==> src/rtl/serial_adder_pkg.sv <==
// Shared types and constants for the bit-serial adder.
package serial_adder_pkg;

    // Operand width used when the parent does not override it.
    localparam int DEFAULT_WIDTH = 8;

    // Control states: wait for operands, add one bit per cycle, hold the result.
    typedef enum logic [1:0] {
        IDLE  = 2'd0,
        SHIFT = 2'd1,
        DONE  = 2'd2
    } state_e;

endpackage

==> src/rtl/full_adder.sv <==
// One-bit full adder built from two half-adder stages and an OR for the carry.
module full_adder (
    input  logic a,
    input  logic b,
    input  logic cin,
    output logic s,
    output logic co
);

    logic ha0_s;
    logic ha0_c;
    logic ha1_c;

    // First half adder combines the operand bits; the second folds in the carry.
    always_comb begin
        ha0_s = a ^ b;
        ha0_c = a & b;
        s     = ha0_s ^ cin;
        ha1_c = ha0_s & cin;
        co    = ha0_c | ha1_c;
    end

endmodule

==> src/rtl/serial_adder.sv <==
// Bit-serial unsigned adder: accepts two WIDTH-bit operands, adds them LSB first
// over WIDTH cycles through a single full adder, then holds {cout, sum} until consumed.
module serial_adder
    import serial_adder_pkg::*;
#(
    parameter int WIDTH = DEFAULT_WIDTH
) (
    input  logic             clk,
    input  logic             rst_n,
    input  logic             in_valid,
    output logic             in_ready,
    input  logic [WIDTH-1:0] a,
    input  logic [WIDTH-1:0] b,
    output logic             out_valid,
    input  logic             out_ready,
    output logic [WIDTH-1:0] sum,
    output logic             cout,
    output logic             busy
);

    localparam int                CNT_W    = $clog2(WIDTH + 1);
    localparam logic [CNT_W-1:0] LAST_BIT = CNT_W'(WIDTH - 1);

    state_e           state_q, state_d;
    logic [WIDTH-1:0] a_q, a_d;
    logic [WIDTH-1:0] b_q, b_d;
    logic [WIDTH-1:0] sum_q, sum_d;
    logic             carry_q, carry_d;
    logic [CNT_W-1:0] cnt_q, cnt_d;
    logic             in_ready_q, in_ready_d;
    logic             out_valid_q, out_valid_d;
    logic             busy_q, busy_d;

    logic             fa_s;
    logic             fa_co;

    // The single full adder always looks at the current operand LSBs and carry.
    full_adder u_fa (
        .a   (a_q[0]),
        .b   (b_q[0]),
        .cin (carry_q),
        .s   (fa_s),
        .co  (fa_co)
    );

    // Next-state and datapath logic for the three-state controller.
    always_comb begin
        // NOTE: every _d starts at its held value so no path through the case leaves
        // a signal unassigned, which would otherwise infer a latch.
        state_d     = state_q;
        a_d         = a_q;
        b_d         = b_q;
        sum_d       = sum_q;
        carry_d     = carry_q;
        cnt_d       = cnt_q;
        in_ready_d  = in_ready_q;
        out_valid_d = out_valid_q;
        busy_d      = busy_q;

        case (state_q)
            IDLE: begin
                if (in_valid) begin
                    a_d        = a;
                    b_d        = b;
                    sum_d      = '0;
                    carry_d    = 1'b0;
                    cnt_d      = '0;
                    in_ready_d = 1'b0;
                    busy_d     = 1'b1;
                    state_d    = SHIFT;
                end
            end
            SHIFT: begin
                // Sum bits enter at the MSB so the first (LSB) result bit ends at bit 0.
                sum_d   = {fa_s, sum_q[WIDTH-1:1]};
                a_d     = a_q >> 1;
                b_d     = b_q >> 1;
                carry_d = fa_co;
                cnt_d   = cnt_q + 1'b1;
                if (cnt_q == LAST_BIT) begin
                    out_valid_d = 1'b1;
                    busy_d      = 1'b0;
                    state_d     = DONE;
                end
            end
            DONE: begin
                // Acceptance is only ever granted from IDLE, so in_valid is ignored here.
                if (out_ready) begin
                    out_valid_d = 1'b0;
                    in_ready_d  = 1'b1;
                    state_d     = IDLE;
                end
            end
            default: begin
                out_valid_d = 1'b0;
                busy_d      = 1'b0;
                in_ready_d  = 1'b1;
                state_d     = IDLE;
            end
        endcase
    end

    // State, datapath and registered handshake outputs; reset aborts any operation.
    always_ff @(posedge clk or negedge rst_n) begin
        if (!rst_n) begin
            state_q     <= IDLE;
            a_q         <= '0;
            b_q         <= '0;
            sum_q       <= '0;
            carry_q     <= 1'b0;
            cnt_q       <= '0;
            in_ready_q  <= 1'b1;
            out_valid_q <= 1'b0;
            busy_q      <= 1'b0;
        end else begin
            // NOTE: non-blocking assignments so every flop samples the pre-edge values
            // regardless of statement order.
            state_q     <= state_d;
            a_q         <= a_d;
            b_q         <= b_d;
            sum_q       <= sum_d;
            carry_q     <= carry_d;
            cnt_q       <= cnt_d;
            in_ready_q  <= in_ready_d;
            out_valid_q <= out_valid_d;
            busy_q      <= busy_d;
        end
    end

    assign in_ready  = in_ready_q;
    assign out_valid = out_valid_q;
    assign busy      = busy_q;
    assign sum       = sum_q;
    assign cout      = carry_q;

endmodule
==> config.mk <==
export PLATFORM = asap7
export DESIGN_NAME = serial_adder
export DESIGN_NICKNAME = d
export VERILOG_FILES = /design/src/rtl/serial_adder_pkg.sv /design/src/rtl/full_adder.sv /design/src/rtl/serial_adder.sv
export SDC_FILE = /design/constraint.sdc
export NUM_CORES = 1
export LEC_CHECK = 0
export BUFFER_PORTS_ARGS = -buffer_cell BUFx4_ASAP7_75t_R
export CAP_MARGIN = 20
export CORE_ASPECT_RATIO = 1.75
export CORE_UTILIZATION = 61
export CORNER = TC
export CTS_CLUSTER_DIAMETER = 30
export CTS_CLUSTER_SIZE = 30
export DETAILED_ROUTE_END_ITERATION = 16
export GPL_ROUTABILITY_DRIVEN = 0
export PLACE_DENSITY = 0.82
export SETUP_SLACK_MARGIN = 50.0
export SLEW_MARGIN = 20
export SYNTH_ARGS = -nofsm -noshare
export SYNTH_HDL_FRONTEND = slang
export SYNTH_HIERARCHICAL = 1
export SYNTH_MINIMUM_KEEP_SIZE = 0
export SYNTH_SLANG_ARGS = --single-unit
==> constraint.sdc <==
# times in ps, capacitances in fF
create_clock -name clk -period 490 [get_ports clk]
set_input_delay 98 -clock clk [delete_from_list [all_inputs] [get_ports clk]]
set_output_delay 98 -clock clk [all_outputs]
set_load 0.5 [all_outputs]
==> impl_metrics.toml, run 1 <==
[status]
status = "finished, final reports clean"

[clock_network]
cts_setup_buffers = 0
clockBufferDepth = 2
clock_latency_ps = 52
cts-root-buf = "BUFx2"
htree_levels = 2
hold_buffers = 0
cts_resized = 0
path_clk_slew_ps = 32
cts_made_buffers = 5
cts_tree = "built"
clock-sinks = 34

[setup_path]
r2r_cells = 4
critPathCaptureType = "register"
critPathSlowestCell = "DFFASRHQNx1"
cp_max_fo = 19
crit_path_frequent_cell = "AO21x1"
crit_path_start_kind = "register"
crit_type = "register to register"
crit_required_ps = 525
arrival_ps = 354
crit_chain = "INVx5 > AO21x1 > BUFx3 > AO21x1"
max_stage_delay_ps = 121

[synth]
ys_types = 25
syn_avg_cell_area_um2 = 0.149
ys_seq_area_share_pct = 51.6
synth_area_leaders = "DFFASRHQNx1, OA211x2, AOI21x1"
syn-cell-area_um2 = 25.0
ys.flop_type = "DFFASRHQNx1"
synth-async-reset-ratio_pct = 100
ys_ff_latch = 34
synth_top_cell_area_share_pct = 51.6
yosysTopAreaCell = "DFFASRHQNx1"
synthCells = 168
ys_warn_count = 33
synth_common_cells = "DFFASRHQNx1, INVx1, OA211x2, OR3x1, AOI21x1"

[sta]
hold-worst-slack_ps = 53.9
drv_slew = 0
rsz0062_at_grt = "false"
worst_pin_slew_ps = 160
fmaxAchievable_ghz = 3.13
max_slew_margin_pct = 50.0
period_needed_ps = 319
fin_crit_sh_pct = 65.2
setup_violations = 0
skew_ps = 4.67
hold_viol = 0
setup_tns_ps = 0

[drt]
vias = 1769
drt_iter0_drc = 68
wl_per_cell_um = 1.53
firstDrtPassIters = 2
routed_wl_um = 446
post-route-drc-count = 0
top_layer_used = "M5"
wl_m4_um = 51
drt-m2-wl_um = 127
viasPerCell = 6.06
antenna_left = 0
wl_m3_um = 250

[floorplan]
num_io_pins = 32
start_util_pct = 62.1
die_height_um = 10.5
core_um2 = 40.2
rows = 31
dieArea_um2 = 71.5
die_x_um = 6.84

[power_and_ir_drop]
p_switching_mw = 0.162
p_seq_share_pct = 38.1
p_int_mw = 0.287
clockPowerShare_pct = 12.7
p_comb_share_pct = 49.1
switching_share_pct = 36.0
power_density_nw_per_um2 = 14400
p_leak_nw = 19.0
ir_drop_mv = 5.11

[finish]
area_growth_pct = 24.6
nets = 250
diodes = 0
drive_above_1_share_pct = 29.6

[placement]
hpwlAfterDp_um = 334
portBuffers = 31

[global_routing]
grt_pass1_vias = 1704
grt_overflow = 0
grt.total_usage_pct = 8.33
grt_pass1_wl_um = 745
grt_max_degree = 35

[min_path]
hold_class = "input pin to asynchronous set/reset pin"

[flow_run]
maxCapViolCount = 0
## sequential cells by signal (all words and copies together), names as in the netlist
register	count
out_valid	1
a_q	8
cnt_q	4
in_ready	1
cout	1
busy	1
state_q	2
sum	8
b_q	8
## critical path: cells and delay by family (launching register included)
kind                   cells  cell delay (ps)
AOI/OAI and AO/OA          2               82
buffers and inverters      2               93
DFF                        1              121
## layer usage
metal	global-route usage, %	vias to the layer above
M1	-	656
M2	16.0	973
M3	17.9	120
M4	3.41	20
M5	3.16	0
M6	0	0
M7	0	-
## per-stage QoR
step / instance area, um2 / setup slack, ps / utilization [%] / cells / power, mW
2_1_floorplan: 26.4 / 267 / - / 201 / 0.364
3_5_place_dp: 30.2 / 179 / 75.1 / 284 / 0.393
3_3_place_gp: 30.2 / 186 / 75.1 / 284 / 0.387
5_1_grt: 31.1 / 163 / 77.3 / 292 / 0.465
6_report: 31.1 / 171 / 77.3 / 292 / 0.448
4_1_cts: 31.1 / 175 / 77.3 / 292 / 0.448
## cell type report
cell class	count	area [um2]
Inverter	38	1.79
Tap cell	62	1.81
Fill cell	219	9.11
Multi-Input combinational cell	84	9.00
Clock buffer	8	0.889
Sequential cell	34	12.9
Tie cell	34	1.49
Timing Repair Buffer	32	3.25
## cell usage in the layout (no fill, tap or decap), types with 5 or more instances in the layout
master and count:
AO21x1 8, AO22x1 6, AO32x1 10, AOI21x1 13, BUFx2 5, BUFx4 31, DFFASRHQNx1 34, INVx1 34
OA211x2 14, OA21x2 5, OR3x1 14, TIEHIx1 34
## kinds of logic after synthesis
family	Yosys count	share of synthesized area (%)
AOI/OAI and AO/OA	59	26.8
buffers and inverters	49	12.1
DFF	34	51.6
and+or+nand+nor	24	8.41
adders and majority gates	1	0.818
other	1	0.175
## power groups by stage
stage	combinational, mW	clock, mW	sequential (mW)
final	0.220	0.0571	0.171
after global routing	0.232	0.0596	0.174
after CTS	0.220	0.0572	0.171
after detailed placement	0.220	0	0.174
after global placement	0.215	0	0.172
after floorplan	0.203	0	0.161
## path summary, 6_finish.rpt
kind	slack, ps	to	from
max	171	b_q[0]	state_q[1]
min	54	a_q[4]	rst_n
max reg2reg	171	b_q[0]	state_q[1]
min reg2reg	56	b_q[3]	b_q[3]
max in group asynchronous	383	in_ready	rst_n
min in group clk	56	b_q[3]	b_q[3]
Power figures use the tool's default switching activity.
==> inputs of run 2 (changes only) <==
Settings changed: ABC_AREA set to 1, CORE_UTILIZATION 61 to 51, PLACE_DENSITY 0.82 to 0.73.
Clock period 490 ps to 285 ps, I/O delays scaled along.
==> impl_metrics.toml, run 2 <==
[clock_network]
clock_latency_ps = 52
clock-sinks = 34
cts_resized = 0
clockBufferDepth = 2
cts_tree = "built"
hold_buffers = 0
cts_setup_buffers = 0
path_clk_slew_ps = 33
cts_made_buffers = 5
cts-root-buf = "BUFx2"
htree_levels = 2

[power_and_ir_drop]
power_density_nw_per_um2 = 22800
p_int_mw = 0.452
clockPowerShare_pct = 12.4
p_leak_nw = 22.0
ir_drop_mv = 8.26
switching_share_pct = 39.5
p_seq_share_pct = 35.8
p_comb_share_pct = 51.7
p_switching_mw = 0.296
finalPower_mw = 0.748

[finish]
final_cells = 302
nets = 254
diodes = 0
area_growth_pct = 27.2
fin_util_pct = 66.9
layout_common_cells = "DFFASRHQNx1, TIEHIx1, BUFx4"
drive_above_1_share_pct = 33.8

[floorplan]
num_io_pins = 32
dieArea_um2 = 84.1
die_height_um = 11.4
start_util_pct = 52.6
core_um2 = 49.1
rows = 34
die_x_um = 7.38

[sta]
setup_violations = 0
fmaxAchievable_ghz = 4.35
setup_tns_ps = 0
skew_ps = 5.40
fin_crit_sh_pct = 80.7
max_slew_margin_pct = 73.5
hold-worst-slack_ps = 10.8
hold_viol = 0
drv_slew = 0
worst_pin_slew_ps = 84.8
period_needed_ps = 230
rsz0062_at_grt = "true"

[synth]
synthCells = 164
synth-async-reset-ratio_pct = 100
ys.flop_type = "DFFASRHQNx1"
syn-cell-area_um2 = 25.8
synth_top_cell_area_share_pct = 50.0
synth_common_cells = "DFFASRHQNx1, NAND2x1, AOI21x1, INVx1, OAI21x1"
yosysTopAreaCell = "DFFASRHQNx1"
ys_seq_area_share_pct = 50.0
syn_avg_cell_area_um2 = 0.157
ys_warn_count = 33
ys_types = 26
ys_ff_latch = 34
synth_area_leaders = "DFFASRHQNx1, AOI21x1, OAI21x1"
synth.most_common_cell = "DFFASRHQNx1"

[setup_path]
arrival_ps = 262
max_stage_delay_ps = 84
critPathSlowestCell = "DFFASRHQNx1"
critPathCaptureType = "register"
cp_max_fo = 15
crit_type = "register to register"
crit_chain = "NOR2x2 > BUFx6f > NAND2x1 > OAI21x1 > AOI21x1"
crit_path_start_kind = "register"
reg2reg_setup_slack_ps = 55
crit_required_ps = 317
crit_family = "flip-flops"
crit_buf_inv = 1

[drt]
vias = 1602
viasPerCell = 5.30
drt_iter0_drc = 21
antenna_left = 0
firstDrtPassIters = 2
wl_per_cell_um = 1.45
post-route-drc-count = 0
routed_wl_um = 438

[global_routing]
grt_pass1_wl_um = 760
grt.total_usage_pct = 7.17
grt_max_degree = 35
grt_pass1_vias = 1658
grt_overflow = 0

[flow_run]
maxCapViolCount = 0

[status]
status = "finished, final reports clean"

[placement]
hpwlAfterDp_um = 341
portBuffers = 31
dp_cells = 294

[min_path]
hold_class = "input pin to asynchronous set/reset pin"
run 2: changes by cell type after synthesis, sizes merged, moves of 4 or more:
cell,before,now
NAND2,2,21
OAI21,2,18
INV,38,24
OA211,14,0
AND2,2,15
OR3,14,1
AO32,10,0
AO21,8,2
AOI21,13,19
AO22,6,11
OA21,5,1
run 2: metrics by stage:
step,setup WS [ps],instance area [um2]
after floorplan,65.5,27.2
after global placement,63.1,32.0
after detailed placement,56.9,32.0
after CTS,56.7,32.8
after global routing,49.4,32.8
final,54.9,32.8
run 2: final timing paths:
path / depth (start not counted) / from / end
min in group clk: 3 / b[5] / b_q[5]
setup / recovery: 5 / state_q[0] / b_q[1]
hold / removal: 1 / rst_n / a_q[3]
setup reg to reg: 5 / state_q[0] / b_q[1]
hold reg to reg: 1 / busy / busy
max in group asynchronous: 1 / rst_n / in_ready
run 2: cell type report:
type                       count  area [um2]
inverter                      24        1.21
sequential                    34        12.9
tap                           68        1.98
tie                           34        1.49
fill                         269        16.3
multi-input combinational     97        10.6
timing repair buffer          37        3.83
clock buffer                   8       0.816
run 2: power groups by stage:
stage,combinational [mW],sequential (mW),clock [mW]
after global placement,0.381,0.271,0
after global routing,0.409,0.272,0.0983
after detailed placement,0.389,0.273,0
final,0.387,0.268,0.0930
after floorplan,0.324,0.266,0
after CTS,0.390,0.268,0.0937
run 2: cell families after synthesis:
kind of cell    share of synthesized area (%)
fa+ha+maj                               0.791
compound gates                           24.6
simple gates                             15.1
buf+inv                                  8.76
flops                                    50.0
xor+xnor                                0.622
other cells                             0.170
run 2: routing by layer:
metal / track usage [%] / part of all wire [%] / wire, um
M7: 0 / 0 / 0
M2: 14.3 / 31 / 137
M5: 3.02 / 4.6 / 20
M4: 2.74 / 7.8 / 34
M6: 0 / 0 / 0
M3: 15.0 / 56 / 246
==> inputs of run 3 (changes only) <==
Settings changed: CORE_UTILIZATION 51 to 56, PLACE_DENSITY 0.73 to 0.76.
Clock period 285 ps to 220 ps, I/O delays scaled along.
==> impl_metrics.toml, run 3 (same netlist as run 2, synthesis figures left out) <==
[clock_network]
clock_latency_ps = 52
clock-sinks = 34
cts-root-buf = "BUFx2"
cts_made_buffers = 5
clockBufferDepth = 2
cts_tree = "built"
htree_levels = 2
path_clk_slew_ps = 36

[drt]
antenna_left = 0
vias = 1934
wl_per_cell_um = 1.69
wl_m4_um = 44
drt_iter0_drc = 34
drt-m2-wl_um = 171
wl_m3_um = 345
firstDrtPassIters = 2
viasPerCell = 5.61
routed_wl_um = 583
post-route-drc-count = 0

[setup_path]
r2r_end = "a_q[0]"
reg2reg_setup_slack_ps = 1
crit_path_start_kind = "register"
crit_start = "state_q[1]"
arrival_ps = 251
critPathSlowestCell = "DFFASRHQNx1"
crit_required_ps = 252
crit_type = "register to register"
r2r_start = "state_q[1]"
crit_end = "a_q[0]"
crit_chain = "INVx4 > NOR2x2 > BUFx6f > NAND2x1 > OAI21x1 > AOI21x1"
critPathCaptureType = "register"
r2r_cells = 6
cp_max_fo = 6
max_stage_delay_ps = 79

[finish]
diodes = 0
final_cells = 345
area_growth_pct = 51.2
nets = 301
drive_above_1_share_pct = 50.9
final_common_cell = "BUFx3"
fillers = 153
layout_common_cells = "BUFx3, DFFASRHQNx1, TIEHIx1"
fin_util_pct = 88.9

[sta]
max_slew_margin_pct = 74.4
fin_crit_sh_pct = 99.4
rsz0062_at_grt = "true"
drv_slew = 0
period_needed_ps = 219
setup_violations = 0
hold-worst-slack_ps = 14.8
fmaxAchievable_ghz = 4.57
skew_ps = 6.71
finalWorstSetupSlack_ps = 1.39
worst_pin_slew_ps = 82.0
hold_viol = 0

[global_routing]
grt_pass1_vias = 1851
grt_max_degree = 35
grt_overflow = 0
grt_pass1_wl_um = 841
grt.total_usage_pct = 8.44

[floorplan]
dieArea_um2 = 78.3
rows = 32
die_height_um = 11.0
core_um2 = 43.9
num_io_pins = 32
start_util_pct = 58.8
die_x_um = 7.13

[power_and_ir_drop]
ir_drop_mv = 14.7
p_leak_nw = 32.6
power_density_nw_per_um2 = 32200

[flow_run]
maxCapViolCount = 0

[placement]
dp_cells = 294
hpwlAfterDp_um = 340
place_ws_ps = 3.49
portBuffers = 31

[status]
status = "finished, final reports clean"

[min_path]
hold_class = "input pin to register"
[run 3: changes by cell type in the layout (fill, tap and decap cells not counted), moves of 3 or more]
cell / change
INVx1: -7
BUFx12f: +3
BUFx4: -12
BUFx3: +35
INVx2: +6
BUFx4f: +4
NAND2x2: +7
BUFx6f: +15
NAND2x1: -7
[run 3: worst min-delay path by stage]
stage,from,endpoint,cells after the start
after floorplan,rst_n,in_ready,0
after global placement,busy,busy,1
after detailed placement,busy,busy,1
after CTS,rst_n,a_q[7],1
after global routing,b[7],b_q[7],2
final,b[7],b_q[7],2
[run 3: layout make-up]
class | instances | area (um2) | area share [%]
Timing Repair inverter | 1 | 0.0875 | 0.224
Tap cell | 64 | 1.87 | 4.79
Timing Repair Buffer | 83 | 9.19 | 23.6
Inverter | 24 | 1.40 | 3.59
Multi-Input combinational cell | 97 | 11.3 | 28.9
Clock buffer | 8 | 0.816 | 2.09
Tie cell | 34 | 1.49 | 3.81
Sequential cell | 34 | 12.9 | 33.0
[run 3: where the power goes]
| group | leakage [nW] | switching (mW) | internal (mW) | total, mW |
|---|---|---|---|---|
| combinational | 25.8 | 0.359 | 0.422 | 0.781 |
| sequential | 5.83 | 0.0611 | 0.292 | 0.353 |
| clock | 0.955 | 0.0606 | 0.0617 | 0.122 |
[run 3: layer usage]
layer  global-route usage [%]  part of all wire (%)  vias to the layer above
M7                          0                     0                        -
M6                          0                     0                        0
M5                       3.36                   3.6                        0
M4                       2.26                   7.5                       22
M3                       19.0                    59                      116
M2                       16.0                    29                     1076
M1                          -                     -                      720
[run 3: metrics by stage]
step           cell area (um2)  setup TNS (ps)  total power [mW]
3_3_place_gp              32.5               0             0.872
6_report                  39.0               0              1.26
4_1_cts                   37.1               0              1.16
3_5_place_dp              32.5               0             0.885
2_1_floorplan             27.4               0             0.773
5_1_grt                   39.0           -5.21              1.29
[run 3: worst max-delay path: cells and delay by family (launching register included)]
family	cells	cell delay [ps]
buffers and inverters	2	48
DFF	1	79
AOI/OAI and AO/OA	2	29
and+or+nand+nor	2	39
[run 3: repair_timing]
action,CTS,global route
hold endpoints to repair,0,2
resized for setup,42,16
pin swaps,8,10
setup endpoints to repair,46,46
cloned,5,0
hold buffers,0,1
setup buffers,23,14
